**config.mk**
```make
export PLATFORM = ihp-sg13g2
export DESIGN_NAME = wb_block_reader
export DESIGN_NICKNAME = d
export VERILOG_FILES = /design/src/rtl/wb_block_reader.sv
export SDC_FILE = /design/constraint.sdc
export NUM_CORES = 1
export LEC_CHECK = 0
export BUFFER_PORTS_ARGS = -buffer_cell sg13g2_buf_2
export CAP_MARGIN = 20
export CORE_UTILIZATION = 35
export CTS_BUF_LIST = sg13g2_buf_2
export CTS_CLUSTER_SIZE = 4
export DETAILED_ROUTE_END_ITERATION = 10
export GPL_TIMING_DRIVEN = 0
export HOLD_SLACK_MARGIN = 0.05
export PLACE_DENSITY = 0.67
export SYNTH_ARGS = -nofsm -noshare
export SYNTH_HDL_FRONTEND = slang
export SYNTH_SLANG_ARGS = --single-unit
```
**constraint.sdc**
```tcl
create_clock -name clk_i -period 1.5 [get_ports clk_i]
set_input_delay 0 -clock clk_i [delete_from_list [all_inputs] [get_ports clk_i]]
set_output_delay 0 -clock clk_i [all_outputs]
set_load 0.05 [all_outputs]
```
**src/rtl/wb_block_reader.sv**
```systemverilog
// Wishbone block reader: fetches count_i consecutive words from base_adr_i, one transaction at a time,
// and hands each word out on a valid/ready port. Define WB_READER_TIMEOUT_EN to enable the WAIT-state timeout.
module wb_block_reader #(
  parameter int ADR_W     = 8,
  parameter int TIMEOUT   = 15,
  parameter int RETRY_MAX = 3
) (
  input  logic             clk_i,
  input  logic             rst_n_i,
  input  logic             start_i,
  input  logic [ADR_W-1:0] base_adr_i,
  input  logic [ADR_W-2:0] count_i,
  output logic             busy_o,
  output logic             done_o,
  output logic             err_o,
  output logic             wb_cyc_o,
  output logic             wb_stb_o,
  output logic [ADR_W-1:0] wb_adr_o,
  output logic             wb_we_o,
  output logic [3:0]       wb_sel_o,
  input  logic [31:0]      wb_dat_i,
  input  logic             wb_ack_i,
  input  logic             wb_err_i,
  input  logic             wb_rty_i,
  input  logic             wb_stall_i,
  output logic [31:0]      dat_o,
  output logic             dat_valid_o,
  input  logic             dat_ready_i
);

  localparam int WA_W  = ADR_W - 2;
  localparam int CNT_W = ADR_W - 1;
  localparam int RTY_W = (RETRY_MAX < 1) ? 1 : $clog2(RETRY_MAX + 1);

  typedef enum logic [2:0] {IDLE, REQ, WAIT, OUT, DONE} state_t;

  state_t            state_q, state_d;
  logic [WA_W-1:0]   adr_q, adr_d;
  logic [CNT_W-1:0]  rem_q, rem_d;
  logic [RTY_W-1:0]  retry_q, retry_d;
  logic [31:0]       dat_q, dat_d;
  logic              err_q, err_d;
  logic              resp_en;
  logic              tmo_hit;
  logic [1:0]        unused_adr_lsb;

  assign unused_adr_lsb = base_adr_i[1:0];

`ifdef WB_READER_TIMEOUT_EN
  localparam int TMO_W = (TIMEOUT < 1) ? 1 : $clog2(TIMEOUT + 1);
  logic [TMO_W-1:0] tmo_q;

  // Held at zero outside WAIT, so it always starts from zero on entry.
  always_ff @(posedge clk_i) begin
    if (!rst_n_i)               tmo_q <= '0;
    else if (state_q != WAIT)   tmo_q <= '0;
    else                        tmo_q <= tmo_q + 1'b1;
  end

  assign tmo_hit = (state_q == WAIT) && (tmo_q == TMO_W'(TIMEOUT - 1));
`else
  assign tmo_hit = 1'b0;
`endif

  always_ff @(posedge clk_i) begin
    if (!rst_n_i) begin
      state_q <= IDLE;
      adr_q   <= '0;
      rem_q   <= '0;
      retry_q <= '0;
      dat_q   <= '0;
      err_q   <= 1'b0;
    end else begin
      state_q <= state_d;
      adr_q   <= adr_d;
      rem_q   <= rem_d;
      retry_q <= retry_d;
      dat_q   <= dat_d;
      err_q   <= err_d;
    end
  end

  // Output port handshake: a word transfers on a cycle where dat_valid_o and
  // dat_ready_i are both high; while dat_valid_o is high and dat_ready_i is low,
  // dat_o is held and the bus stays idle.
  always_comb begin
    state_d     = state_q;
    adr_d       = adr_q;
    rem_d       = rem_q;
    retry_d     = retry_q;
    dat_d       = dat_q;
    err_d       = err_q;
    resp_en     = 1'b0;
    busy_o      = 1'b0;
    done_o      = 1'b0;
    wb_cyc_o    = 1'b0;
    wb_stb_o    = 1'b0;
    dat_valid_o = 1'b0;

    case (state_q)
      IDLE: begin
        if (start_i) begin
          adr_d   = base_adr_i[ADR_W-1:2];
          rem_d   = count_i;
          retry_d = '0;
          err_d   = 1'b0;
          state_d = (count_i == '0) ? DONE : REQ;
        end
      end
      REQ: begin
        busy_o   = 1'b1;
        wb_cyc_o = 1'b1;
        wb_stb_o = 1'b1;
        // A response is only meaningful in the cycle the strobe is accepted.
        resp_en  = !wb_stall_i;
        if (!wb_stall_i) state_d = WAIT;
      end
      WAIT: begin
        busy_o   = 1'b1;
        wb_cyc_o = 1'b1;
        resp_en  = 1'b1;
      end
      OUT: begin
        busy_o      = 1'b1;
        dat_valid_o = 1'b1;
        if (dat_ready_i) begin
          adr_d   = adr_q + 1'b1;
          rem_d   = rem_q - 1'b1;
          retry_d = '0;
          state_d = (rem_q == CNT_W'(1)) ? DONE : REQ;
        end
      end
      DONE: begin
        done_o  = 1'b1;
        state_d = IDLE;
      end
      default: state_d = IDLE;
    endcase

    // Response priority is err > ack > rty; timeout only fires with no response.
    if (resp_en) begin
      if (wb_err_i) begin
        err_d   = 1'b1;
        state_d = DONE;
      end else if (wb_ack_i) begin
        dat_d   = wb_dat_i;
        state_d = OUT;
      end else if (wb_rty_i) begin
        if (retry_q == RTY_W'(RETRY_MAX)) begin
          err_d   = 1'b1;
          state_d = DONE;
        end else begin
          retry_d = retry_q + 1'b1;
          state_d = REQ;
        end
      end else if (tmo_hit) begin
        err_d   = 1'b1;
        state_d = DONE;
      end
    end
  end

  assign wb_adr_o = {adr_q, 2'b00};
  assign wb_we_o  = 1'b0;
  assign wb_sel_o = 4'b1111;
  assign dat_o    = dat_q;
  assign err_o    = err_q;

endmodule

```
== Word level (Yosys, flattened, before mapping) ==
Index checks and enable logic that the tools add are counted.

* Flip-flop bits (word level): 51
* Input port bits: 55

* Mux-type cells: 38
* Equal/unequal tests: 8
* Bitwise gates (word level): 1
* Reduce and logical (&&, ||, !) cells: 8
* Add/subtract/negate cells: 3

{| class="wikitable"
|+ Operators by type and width
! operator !! count
|-
| $mux 3 || 10
|-
| $mux 2 || 7
|-
| $mux 7 || 2
|-
| $pmux 7 s2 || 1
|-
| $mux 1 || 12
|-
| $mux 6 || 2
|-
| $pmux 3 s4 || 1
|-
| $pmux 6 s2 || 1
|-
| $eq 7x1->1 const B || 1
|-
| $logic_not 7->1 || 1
|-
| $sub 7x1->7 const B || 1
|-
| $add 6x1->6 const B || 1
|-
| $eq 3x2->1 const B || 2
|-
| $reduce_and 3->1 || 2
|-
| $ne 2x2->1 const B || 2
|-
| $pmux 2 s2 || 1
|-
| $eq 3x1->1 const B || 1
|-
| $eq 3x3->1 const B || 1
|-
| $logic_not 3->1 || 1
|-
| $reduce_or 3->1 || 1
|-
| $add 2x1->2 const B || 1
|-
| $eq 2x2->1 const B || 1
|-
| $pmux 1 s2 || 1
|-
| $reduce_bool 2->1 || 1
|-
| other kinds (3) || 3
|}

== Logic depth before layout (Yosys ltp) ==
Gate-level depths: netlist (run 1).

* Depth in word-level cells: 8
* Mapped depth: 6
* Depth with buffers taken out: 4

== Worst setup path after synthesis (run 1) ==
Ideal clock, no wire load.

* Path kind: register -> register
* From: register state_q[0]
* To: register dat_q[14], in the netlist dat_o[14]
* Slack: 0.329 ns
* Arrival time: 1.049 ns
* Library setup time: 0.122 ns
* Data required time: 1.378 ns
* Stages on the path, launching flop included: 6
* Clock period less this slack: 1.171 ns
* Path through: dfrbpq_1 nor2b_2 a22oi_1 nor3_2 buf_8 mux2_1

* Word-level cells in the longest chain between the ends: 3
* Elaborated cells on any way between the ends: 4

{| class="wikitable"
|+ Ends and longest elaborated chain
! element !! line !! source
|-
| start: declaration || 37 || <nowiki>state_t state_q, state_d;</nowiki>
|-
| start signal: assignment || 74 || <nowiki>state_q <= state_d;</nowiki>
|-
| $eq 3x2->1 / $eq 3x1->1 (equally long branches) || 100 || <nowiki>case (state_q)</nowiki>
|-
| $pmux 1 s2 * || 100 ||
|-
| $reduce_and 3->1 (no source line) * || - ||
|-
| end signal: assignment || 78 || <nowiki>dat_q <= dat_d;</nowiki>
|-
| end: declaration || 41 || <nowiki>logic [31:0] dat_q, dat_d;</nowiki>
|}

Mark *: on every way between the ends. The rest lies on a longest branch, timed or not.
A chain may end at the register's enable or synchronous reset.

== Worst setup path after layout (run 1) ==
* From: register state_q[1]
* To: register retry_q[1]

* Word-level cells in the longest chain between the ends: 7
* Elaborated cells on any way between the ends: 11

{| class="wikitable"
|+ Ends and longest elaborated chain
! element !! line !! source
|-
| $eq 3x2->1 / $logic_not 3->1 (equally long branches) || 100 ||
|-
| $pmux 2 s2 || 100 ||
|-
| $mux 2 || 149 || <nowiki>if (retry_q == RTY_W'(RETRY_MAX)) begin</nowiki>
|-
| $mux 2 || 148 || <nowiki>end else if (wb_rty_i) begin</nowiki>
|-
| $mux 2 || 145 || <nowiki>end else if (wb_ack_i) begin</nowiki>
|-
| $mux 2 || 142 || <nowiki>if (wb_err_i) begin</nowiki>
|-
| $mux 2 * || 141 || <nowiki>if (resp_en) begin</nowiki>
|-
| end signal: assignment || 77 || <nowiki>retry_q <= retry_d;</nowiki>
|-
| end: declaration || 40 || <nowiki>logic [RTY_W-1:0] retry_q, retry_d;</nowiki>
|}

Marks and branches as above.

==> results of run 1 <==
repair_timing:
| action | 4_1_cts | 5_1_grt |
|---|---|---|
| pin swaps | 1 | 1 |
| hold buffers | 52 | 0 |
| gates cloned | 0 | 0 |
| endpoints found under the hold margin | 49 | 0 |
| setup endpoints to repair | 24 | 21 |
| gates resized for setup | 1 | 5 |
| setup buffers | 2 | 1 |
cell usage in the layout, fill, tap and decap left out, types with 3 or more instances in the layout:
cell type	netlist	final
dfrbpq_1	51	49
a21oi_1	19	19
nand3_1	3	3
nand3b_1	3	3
o21ai_1	20	20
or4_1	3	3
and2_1	77	77
tielo	1	3
nor4_1	5	4
a22oi_1	6	6
inv_1	8	13
dlygate4sd3_1	0	52
nor2b_1	8	8
nand2b_1	9	9
buf_8	3	4
buf_2	0	107
nor2_1	16	16
buf_1	23	39
tiehi	1	55
mux2_1	34	34
nand2_1	6	6
nor3_1	4	4
power by group:
| group | switching, mW | internal (mW) |
|---|---|---|
| Combinational | 0.230 | 0.225 |
| Sequential | 0.0291 | 1.87 |
| Clock | 0.308 | 0.130 |
kinds of logic after synthesis:
logic type / after synthesis
other: 2
multiplexers: 36
flip-flops: 51
AND/OR/NAND/NOR: 145
AO/OA/AOI/OAI: 48
buffers and inverters: 34
XOR/XNOR: 1
state kept, by name (all words and copies together) (netlist names):
| signal | count |
|---|---|
| dat_o | 32 |
| adr_q | 6 |
| rem_q | 7 |
| err_o | 1 |
| retry_q | 2 |
| state_q | 3 |
critical path, cell delays in order (launching register included):
cell           delay, ns
dfrbpq_1            0.28
nor2b_1             0.14
a22oi_1             0.18
or4_1               0.24
dlygate4sd3_1       0.39
a21oi_1             0.07
final timing paths:
check                              from               endpoint  slack [ns]  cells after the start
setup / recovery  state_q[1]$_SDFF_PN0_  retry_q[1]$_SDFF_PN0_        0.08                      5
hold / removal                  start_i  rem_q[0]$_SDFFE_PN0P_        0.12                      5
setup reg to reg  state_q[1]$_SDFF_PN0_  retry_q[1]$_SDFF_PN0_        0.08                      5
hold reg to reg        err_o$_SDFF_PN0_       err_o$_SDFF_PN0_        0.33                      2
final cells by class:
| type | instances | area, um2 | share of cell area [%] |
|---|---|---|---|
| flip-flops and latches | 51 | 2502 | 32.56 |
| multi-input cells | 230 | 2493 | 32.44 |
| repair buffers | 167 | 1878 | 24.44 |
| tie cells | 58 | 420.9 | 5.478 |
| plain buffers | 26 | 237.7 | 3.093 |
| clock buffers | 9 | 81.65 | 1.063 |
| inverters | 8 | 43.55 | 0.5667 |
| clock inverters | 5 | 27.22 | 0.3542 |
routing by layer:
metal   routed length, um  share of wire, %  vias to the layer above  track usage [%]
Metal1                  -                 -                     1516                -
Metal2               7079                56                     1257            17.88
Metal3               5448                43                       27            10.62
Metal4                123              0.97                        0                0
Metal5                  0                 0                        -                0
per-stage QoR:
| stage | power (mW) | worst slack [ns] |
|---|---|---|
| floorplan | 2.179 | 0.3293 |
| global placement | 2.292 | 0.09185 |
| finish | 2.795 | 0.07962 |
| CTS | 2.820 | 0.01653 |
| global route | 2.912 | 0.02036 |
| detailed placement | 2.306 | -0.1421 |
==> results.json, run 1 <==
{
  "fp-row-count": 32,
  "cts_sinks": 51,
  "area_growth_pct": 45.63,
  "grt_usage_pct": 6.923,
  "crit_path_end_kind": "flop",
  "relSlewSlack_pct": 89.44,
  "crit_fanout": 8,
  "drt-pass1-iter-count": 4,
  "skew_ns": 0.01038,
  "fin_hold_ws_ns": 0.1227,
  "instances_no_fill": 554,
  "peakVddDrop_uv": 3520,
  "cts.htree.levels": 3,
  "worstMarginPinSlew_ns": 0.2648,
  "grt_pass1_wl_um": 19560,
  "fin_area_um2": 7684,
  "cts_made_buffers": 9,
  "ys_ff_latch": 51,
  "ys_seq_area_share_pct": 47.35,
  "vias_per_cell": 5.054,
  "drv_fanout": 0,
  "fin_nets": 606,
  "first_global_vias": 3034,
  "syn_area_um2": 5276,
  "drtIter0Drc": 146,
  "setup_viol": 0,
  "power_leakage_nw": 490.6,
  "start_util_pct": 35.64,
  "gr-total-overflow": 0,
  "slew_viol_final": 0,
  "period_share_pct": 94.69,
  "fin_util_pct": 51.90,
  "grt_antenna_before_repair": 0,
  "yosysUniqueCellTypes": 32,
  "taps": 0,
  "place_hpwl_um": 9402,
  "yosys.area.top_type": "dfrbpq_1",
  "die_area_um2": 24890,
  "yosys.area.top_type_share_pct": 47.35,
  "crit_path_start_kind": "flop",
  "drc": 0,
  "finalWirelength_um": 12650,
  "syn_area_per_cell_um2": 16.64,
  "fp.coreArea_um2": 14810,
  "tritoncts": "built",
  "hold_viol": 0,
  "yosysWarnings": 1,
  "max_freq_mhz": 704.0,
  "ios": 106,
  "finalSetupTns_ns": 0,
  "fp.dieW_um": 157.8,
  "dp_cells": 485,
  "rsz0062_at_grt": "no",
  "clk_latency_ns": 0.28,
  "critical_path_class": "reg -> reg",
  "place_congestion": 0.4914,
  "maxCapViolCount": 0,
  "grt_start_max_net_pins": 9,
  "synth_comb_area_leader": "simple AND/OR/NAND/NOR gates",
  "netlist_instances": 317,
  "diodes": 0,
  "wire_per_inst_um": 22.84,
  "synthSimpleGateAreaFrac_pct": 25.62,
  "drive_above_1_share_pct": 21.48,
  "hp-class": "in -> reg",
  "synth_common_cells": "and2_1 (77), dfrbpq_1 (51), mux2_1 (34)",
  "clock-root-buffer": "buf_2",
  "yosys_most_used_dff": "dfrbpq_1",
  "run_status": "complete, no violations",
  "fillerInstances": 877,
  "power_density_nw_per_um2": 363.8,
  "placed_area_um2": 6668,
  "synthXorXnorAreaFrac_pct": 0.2751,
  "required_ns": 1.65,
  "clk_pin_slew_worst_paths_ns": 0.08,
  "io_buffers": 95,
  "synth_compound_area_share_pct": 8.696,
  "synthMuxAreaShare_pct": 12.45,
  "period_minus_slack_ns": 1.420,
  "yosysMostFrequentCell": "and2_1",
  "clock_path_buffers": 2,
  "die_h_um": 157.8,
  "ant_nets": 0,
  "cp.arrival_ns": 1.57,
  "yosys-top-cells-area": "dfrbpq_1 (47%), and2_1 (13%), mux2_1 (12%), o21ai_1 (3.4%), a21oi_1 (3.3%)",
  "num_vias": 2800
}
No activity file was read; power rests on OpenSTA's default activity.
==> run 2: changes to the inputs <==
Settings changed: BUFFER_PORTS_ARGS -buffer_cell sg13g2_buf_2 to -buffer_cell sg13g2_buf_1.
==> results.json, run 2 (synthesis gave the netlist of run 1 again) <==
{
  "fp.dieW_um": 157.8,
  "placed_area_um2": 6496,
  "drc": 0,
  "die_h_um": 157.8,
  "place_hpwl_um": 9454,
  "dp_cells": 485,
  "hp-class": "in -> reg",
  "tritoncts": "built",
  "critical_path_class": "reg -> reg",
  "required_ns": 1.66,
  "period_share_pct": 86.02,
  "largest_reg_flops": 32,
  "slowest_stage": "dfrbpq_2",
  "cts_sinks": 51,
  "diodes": 0,
  "power_leakage_nw": 492.6,
  "fp-row-count": 32,
  "critPathTopFamily": "buffers and inverters",
  "drtIter0Drc": 78,
  "wire_per_inst_um": 22.39,
  "cp.depth": 7,
  "run_status": "complete, no violations",
  "most-common-layout-cells": "buf_1 (139), and2_1 (77), tiehi (55), dlygate4sd3_1 (53), dfrbpq_1 (47)",
  "crit_chain": "nor2b_1 -> a22oi_1 -> nor3_2 -> buf_8 -> buf_8 -> buf_2 -> mux2_1",
  "die_area_um2": 24890,
  "instances_no_fill": 560,
  "crit_path_start_kind": "flop",
  "rsz0062_at_grt": "no",
  "setup_ws_ns": 0.2096,
  "cts.htree.levels": 3,
  "place_congestion": 0.4912,
  "drive_above_1_share_pct": 4.643,
  "crit_top_cell": "buf_8",
  "worstHoldPathCells": 5,
  "start_util_pct": 35.64,
  "grt_pass1_wl_um": 19380,
  "clock-root-buffer": "buf_2",
  "reg2reg_depth": 7,
  "peakVddDrop_uv": 6926,
  "pre_cts_slack_ns": -0.1680,
  "fin_area_um2": 7562,
  "grt_usage_pct": 6.895,
  "vias_per_cell": 4.975,
  "relSlewSlack_pct": 88.08,
  "max_freq_mhz": 775.0,
  "cts_made_buffers": 9,
  "first_global_vias": 2991,
  "cp.arrival_ns": 1.45,
  "num_vias": 2786,
  "path_buf_inv": 3,
  "grt_antenna_before_repair": 0,
  "area_growth_pct": 43.33,
  "crit_path_end_kind": "flop",
  "gr-total-overflow": 0,
  "finalSetupTns_ns": 0,
  "maxCapViolCount": 0,
  "setup_viol": 0,
  "power_density_nw_per_um2": 366.9,
  "ios": 106,
  "final_common_cell": "buf_1",
  "clk_pin_slew_worst_paths_ns": 0.09,
  "slew_viol_final": 0,
  "clk_latency_ns": 0.28,
  "clock_path_buffers": 2,
  "finalWirelength_um": 12540,
  "max_stage_delay_ns": 0.25,
  "hold_viol": 0,
  "worstMarginPinSlew_ns": 0.2988,
  "taps": 0,
  "fin_util_pct": 51.08,
  "drt-pass1-iter-count": 4,
  "fin_nets": 612,
  "grt_start_max_net_pins": 9,
  "drv_fanout": 0,
  "skew_ns": 0.01420,
  "io_buffers": 95,
  "ant_nets": 0,
  "crit_fanout": 8,
  "fp.coreArea_um2": 14810,
  "period_minus_slack_ns": 1.290
}
==> run 2: cell count changes in the layout (fill, tap and decap cells not counted), sizes merged <==
cell         change
dlygate4sd3      +1
buf              +5
==> run 2: per-layer routing <==
metal / GRT usage, % / up-vias / wire (um)
Metal1: - / 1528 / -
Metal2: 17.71 / 1227 / 7063
Metal3: 10.65 / 29 / 5389
Metal4: 0 / 2 / 81
Metal5: 0 / - / 2
==> run 2: layout make-up <==
class	instances	area, um2
flip-flops and latches	51	2506
repair buffers	173	1758
clock buffers	9	81.65
clock inverters	5	27.22
inverters	8	43.55
multi-input cells	230	2488
tie cells	58	420.9
fillers	874	7243
plain buffers	26	237.7
==> run 2: final timing paths <==
path / slack [ns] / startpoint / to
setup / recovery: 0.21 / state_q[1]$_SDFF_PN0_ / dat_o[10]$_SDFFE_PN0P_
hold / removal: 0.09 / start_i / rem_q[0]$_SDFFE_PN0P_
setup reg to reg: 0.21 / state_q[1]$_SDFF_PN0_ / dat_o[10]$_SDFFE_PN0P_
hold reg to reg: 0.33 / err_o$_SDFF_PN0_ / err_o$_SDFF_PN0_
==> run 2: worst reg2reg max path, stage by stage (launching register included) <==
cell and delay, ns:
dfrbpq_2 0.25, nor2b_1 0.11, a22oi_1 0.14, nor3_2 0.14, buf_8 0.11, buf_8 0.07, buf_2 0.14, mux2_1 0.19
==> run 2: where the power goes <==
| part | internal, mW | total (mW) | switching, mW |
|---|---|---|---|
| registers | 1.87 | 1.90 | 0.0268 |
| logic | 0.204 | 0.434 | 0.229 |
| clock network | 0.130 | 0.440 | 0.310 |
| total | 2.21 | 2.77 | 0.566 |
==> run 2: repair_timing <==
item,CTS,global route
setup buffers,2,6
setup endpoints to repair,24,25
gates resized for setup,0,8
hold buffers,54,0
pin swaps,1,1
endpoints found under the hold margin,49,0
==> run 2: per-stage QoR <==
stage	hold WS, ns	power [mW]
finish	0.09434	2.774
global route	0.06755	2.884
CTS	0.08915	2.791
detailed placement	0.1999	2.286
global placement	0.1966	2.270
floorplan	0.1139	2.179
==> run 3: changes to the inputs <==
--- a/config.mk
+++ b/config.mk
@@ -9,2 +9,3 @@
 export CAP_MARGIN = 20
+export CORE_MARGIN = 20
 export CORE_UTILIZATION = 35
@@ -15,3 +16,3 @@
 export HOLD_SLACK_MARGIN = 0.05
-export PLACE_DENSITY = 0.67
+export PLACE_DENSITY = 0.7
 export SYNTH_ARGS = -nofsm -noshare
==> constraint.sdc (replaced) <==
create_clock -name clk_i -period 1.17 [get_ports clk_i]
set_input_delay 0.117 -clock clk_i [delete_from_list [all_inputs] [get_ports clk_i]]
set_output_delay 0.117 -clock clk_i [all_outputs]
set_load 0.05 [all_outputs]
==> results.json, run 3 (synthesis gave the netlist of run 1 again) <==
{
  "run_status": "complete, no violations",
  "finalWirelength_um": 12070,
  "fin_hold_ws_ns": 0.08788,
  "taps": 0,
  "clock-root-buffer": "buf_2",
  "rsz0062_at_grt": "yes",
  "cts.htree.levels": 3,
  "max_freq_mhz": 888.1,
  "period_minus_slack_ns": 1.126,
  "wire_per_inst_um": 23.49,
  "clk_latency_ns": 0.26,
  "clk_pin_slew_worst_paths_ns": 0.08,
  "diodes": 0,
  "comb_power_share_pct": 13.7,
  "area_growth_pct": 32.19,
  "grt_antenna_before_repair": 0,
  "clockPowerShare_pct": 17.1,
  "worstMarginPinSlew_ns": 0.2729,
  "clock_path_buffers": 2,
  "drive_above_1_share_pct": 7.004,
  "cp.arrival_ns": 1.28,
  "largest_reg_flops": 32,
  "place_congestion": 0.5038,
  "swShare_pct": 20.50,
  "most-common-layout-cells": "buf_1 (129), and2_1 (77), tiehi (55), dfrbpq_1 (48), mux2_1 (34)",
  "pre_cts_slack_ns": -0.4601,
  "relSlewSlack_pct": 89.12,
  "critical_path_class": "reg -> reg",
  "gr-total-overflow": 0,
  "drtIter0Drc": 94,
  "required_ns": 1.33,
  "die_area_um2": 26500,
  "p_total_mw": 3.518,
  "drc": 0,
  "vias_per_cell": 5.101,
  "switchingPower_mw": 0.7210,
  "period_share_pct": 96.24,
  "reg2reg_setup_slack_ns": 0.04,
  "final_common_cell": "buf_1",
  "setup_ws_ns": 0.04397,
  "slew_viol_final": 0,
  "dp_cells": 485,
  "p_int_mw": 2.796,
  "cts_sinks": 51,
  "hold_viol": 0,
  "drt-pass1-iter-count": 4,
  "power_density_nw_per_um2": 504.4,
  "seq_power_share_pct": 69.2,
  "fin_nets": 564,
  "drv_fanout": 0,
  "start_util_pct": 36.79,
  "num_vias": 2622,
  "hp-class": "in -> reg",
  "fp.coreArea_um2": 14340,
  "maxCapViolCount": 0,
  "setup_viol": 0,
  "ios": 106,
  "first_global_vias": 2770,
  "finalSetupTns_ns": 0,
  "cts_made_buffers": 9,
  "peakVddDrop_uv": 5202,
  "crit_fanout": 8,
  "grt_start_max_net_pins": 9,
  "power_leakage_nw": 489.0,
  "instances_no_fill": 514,
  "ant_nets": 0,
  "crit_path_start_kind": "flop",
  "grt_pass1_wl_um": 18680,
  "io_buffers": 95,
  "skew_ns": 0.006481,
  "die_h_um": 162.8,
  "crit_path_end_kind": "flop",
  "tritoncts": "built",
  "fp-row-count": 31,
  "grt_usage_pct": 6.257,
  "fp.dieW_um": 162.8,
  "place_hpwl_um": 9780
}
==> run 3: changes by cell type in the layout (fill, tap and decap cells not counted), moves of 4 or more <==
cell	delta
buf_1	-10
buf_4	+4
buf_16	+4
dlygate4sd3_1	-48
buf_2	+4
==> run 3: area by class of cell <==
cell class	count	area, um2
clock inverter	5	27.22
timing repair buffer	126	1143
tie	58	420.9
clock buffer	11	99.79
buffer	25	254.0
multi-input combinational	230	2482
inverter	8	43.55
sequential	51	2504
fill	872	7368
==> run 3: timing repair <==
item,CTS,global route
setup endpoints to repair,44,30
pin swaps,2,1
endpoints found under the hold margin,4,1
setup buffers,10,0
hold buffers,4,1
resized for setup,14,14
==> run 3: metal layers <==
metal	global-route usage (%)	share of wire (%)	vias up	routed length, um
Metal1	-	-	1440	-
Metal2	15.88	54	1166	6534
Metal3	9.857	45	16	5491
Metal4	0	0.40	0	48
Metal5	0	0	-	0
==> run 3: worst paths after layout <==
| kind | startpoint | end | cells after the start |
|---|---|---|---|
| worst min register to register | err_o$_SDFF_PN0_ | err_o$_SDFF_PN0_ | 2 |
| worst max register to register | state_q[0]$_SDFF_PN0_ | dat_o[9]$_SDFFE_PN0P_ | 7 |
| worst min-delay path | wb_dat_i[23] | dat_o[23]$_SDFFE_PN0P_ | 3 |
| worst max-delay path | state_q[0]$_SDFF_PN0_ | dat_o[9]$_SDFFE_PN0P_ | 7 |
==> run 3: power by group through the flow <==
stage	Sequential (mW)	Combinational, mW	Clock [mW]
after floorplan	2.54	0.255	0
after global placement	2.49	0.420	0
after detailed placement	2.49	0.438	0
after CTS	2.43	0.465	0.628
after global routing	2.43	0.526	0.682
final	2.43	0.481	0.602
==> run 3: critical path: stages, from the launching register on <==
cell and delay (ns):
dfrbpq_2 0.23, nor2b_2 0.13, a22oi_1 0.11, nor3_2 0.13
buf_8 0.11, buf_8 0.08, buf_16 0.07, mux2_1 0.15
==> run 3: stage by stage <==
stage	utilization, %	area (um2)
global placement	44.45	6376
finish	48.63	6975
CTS	47.70	6842
global route	48.63	6975
detailed placement	45.31	6499
floorplan	-	5686
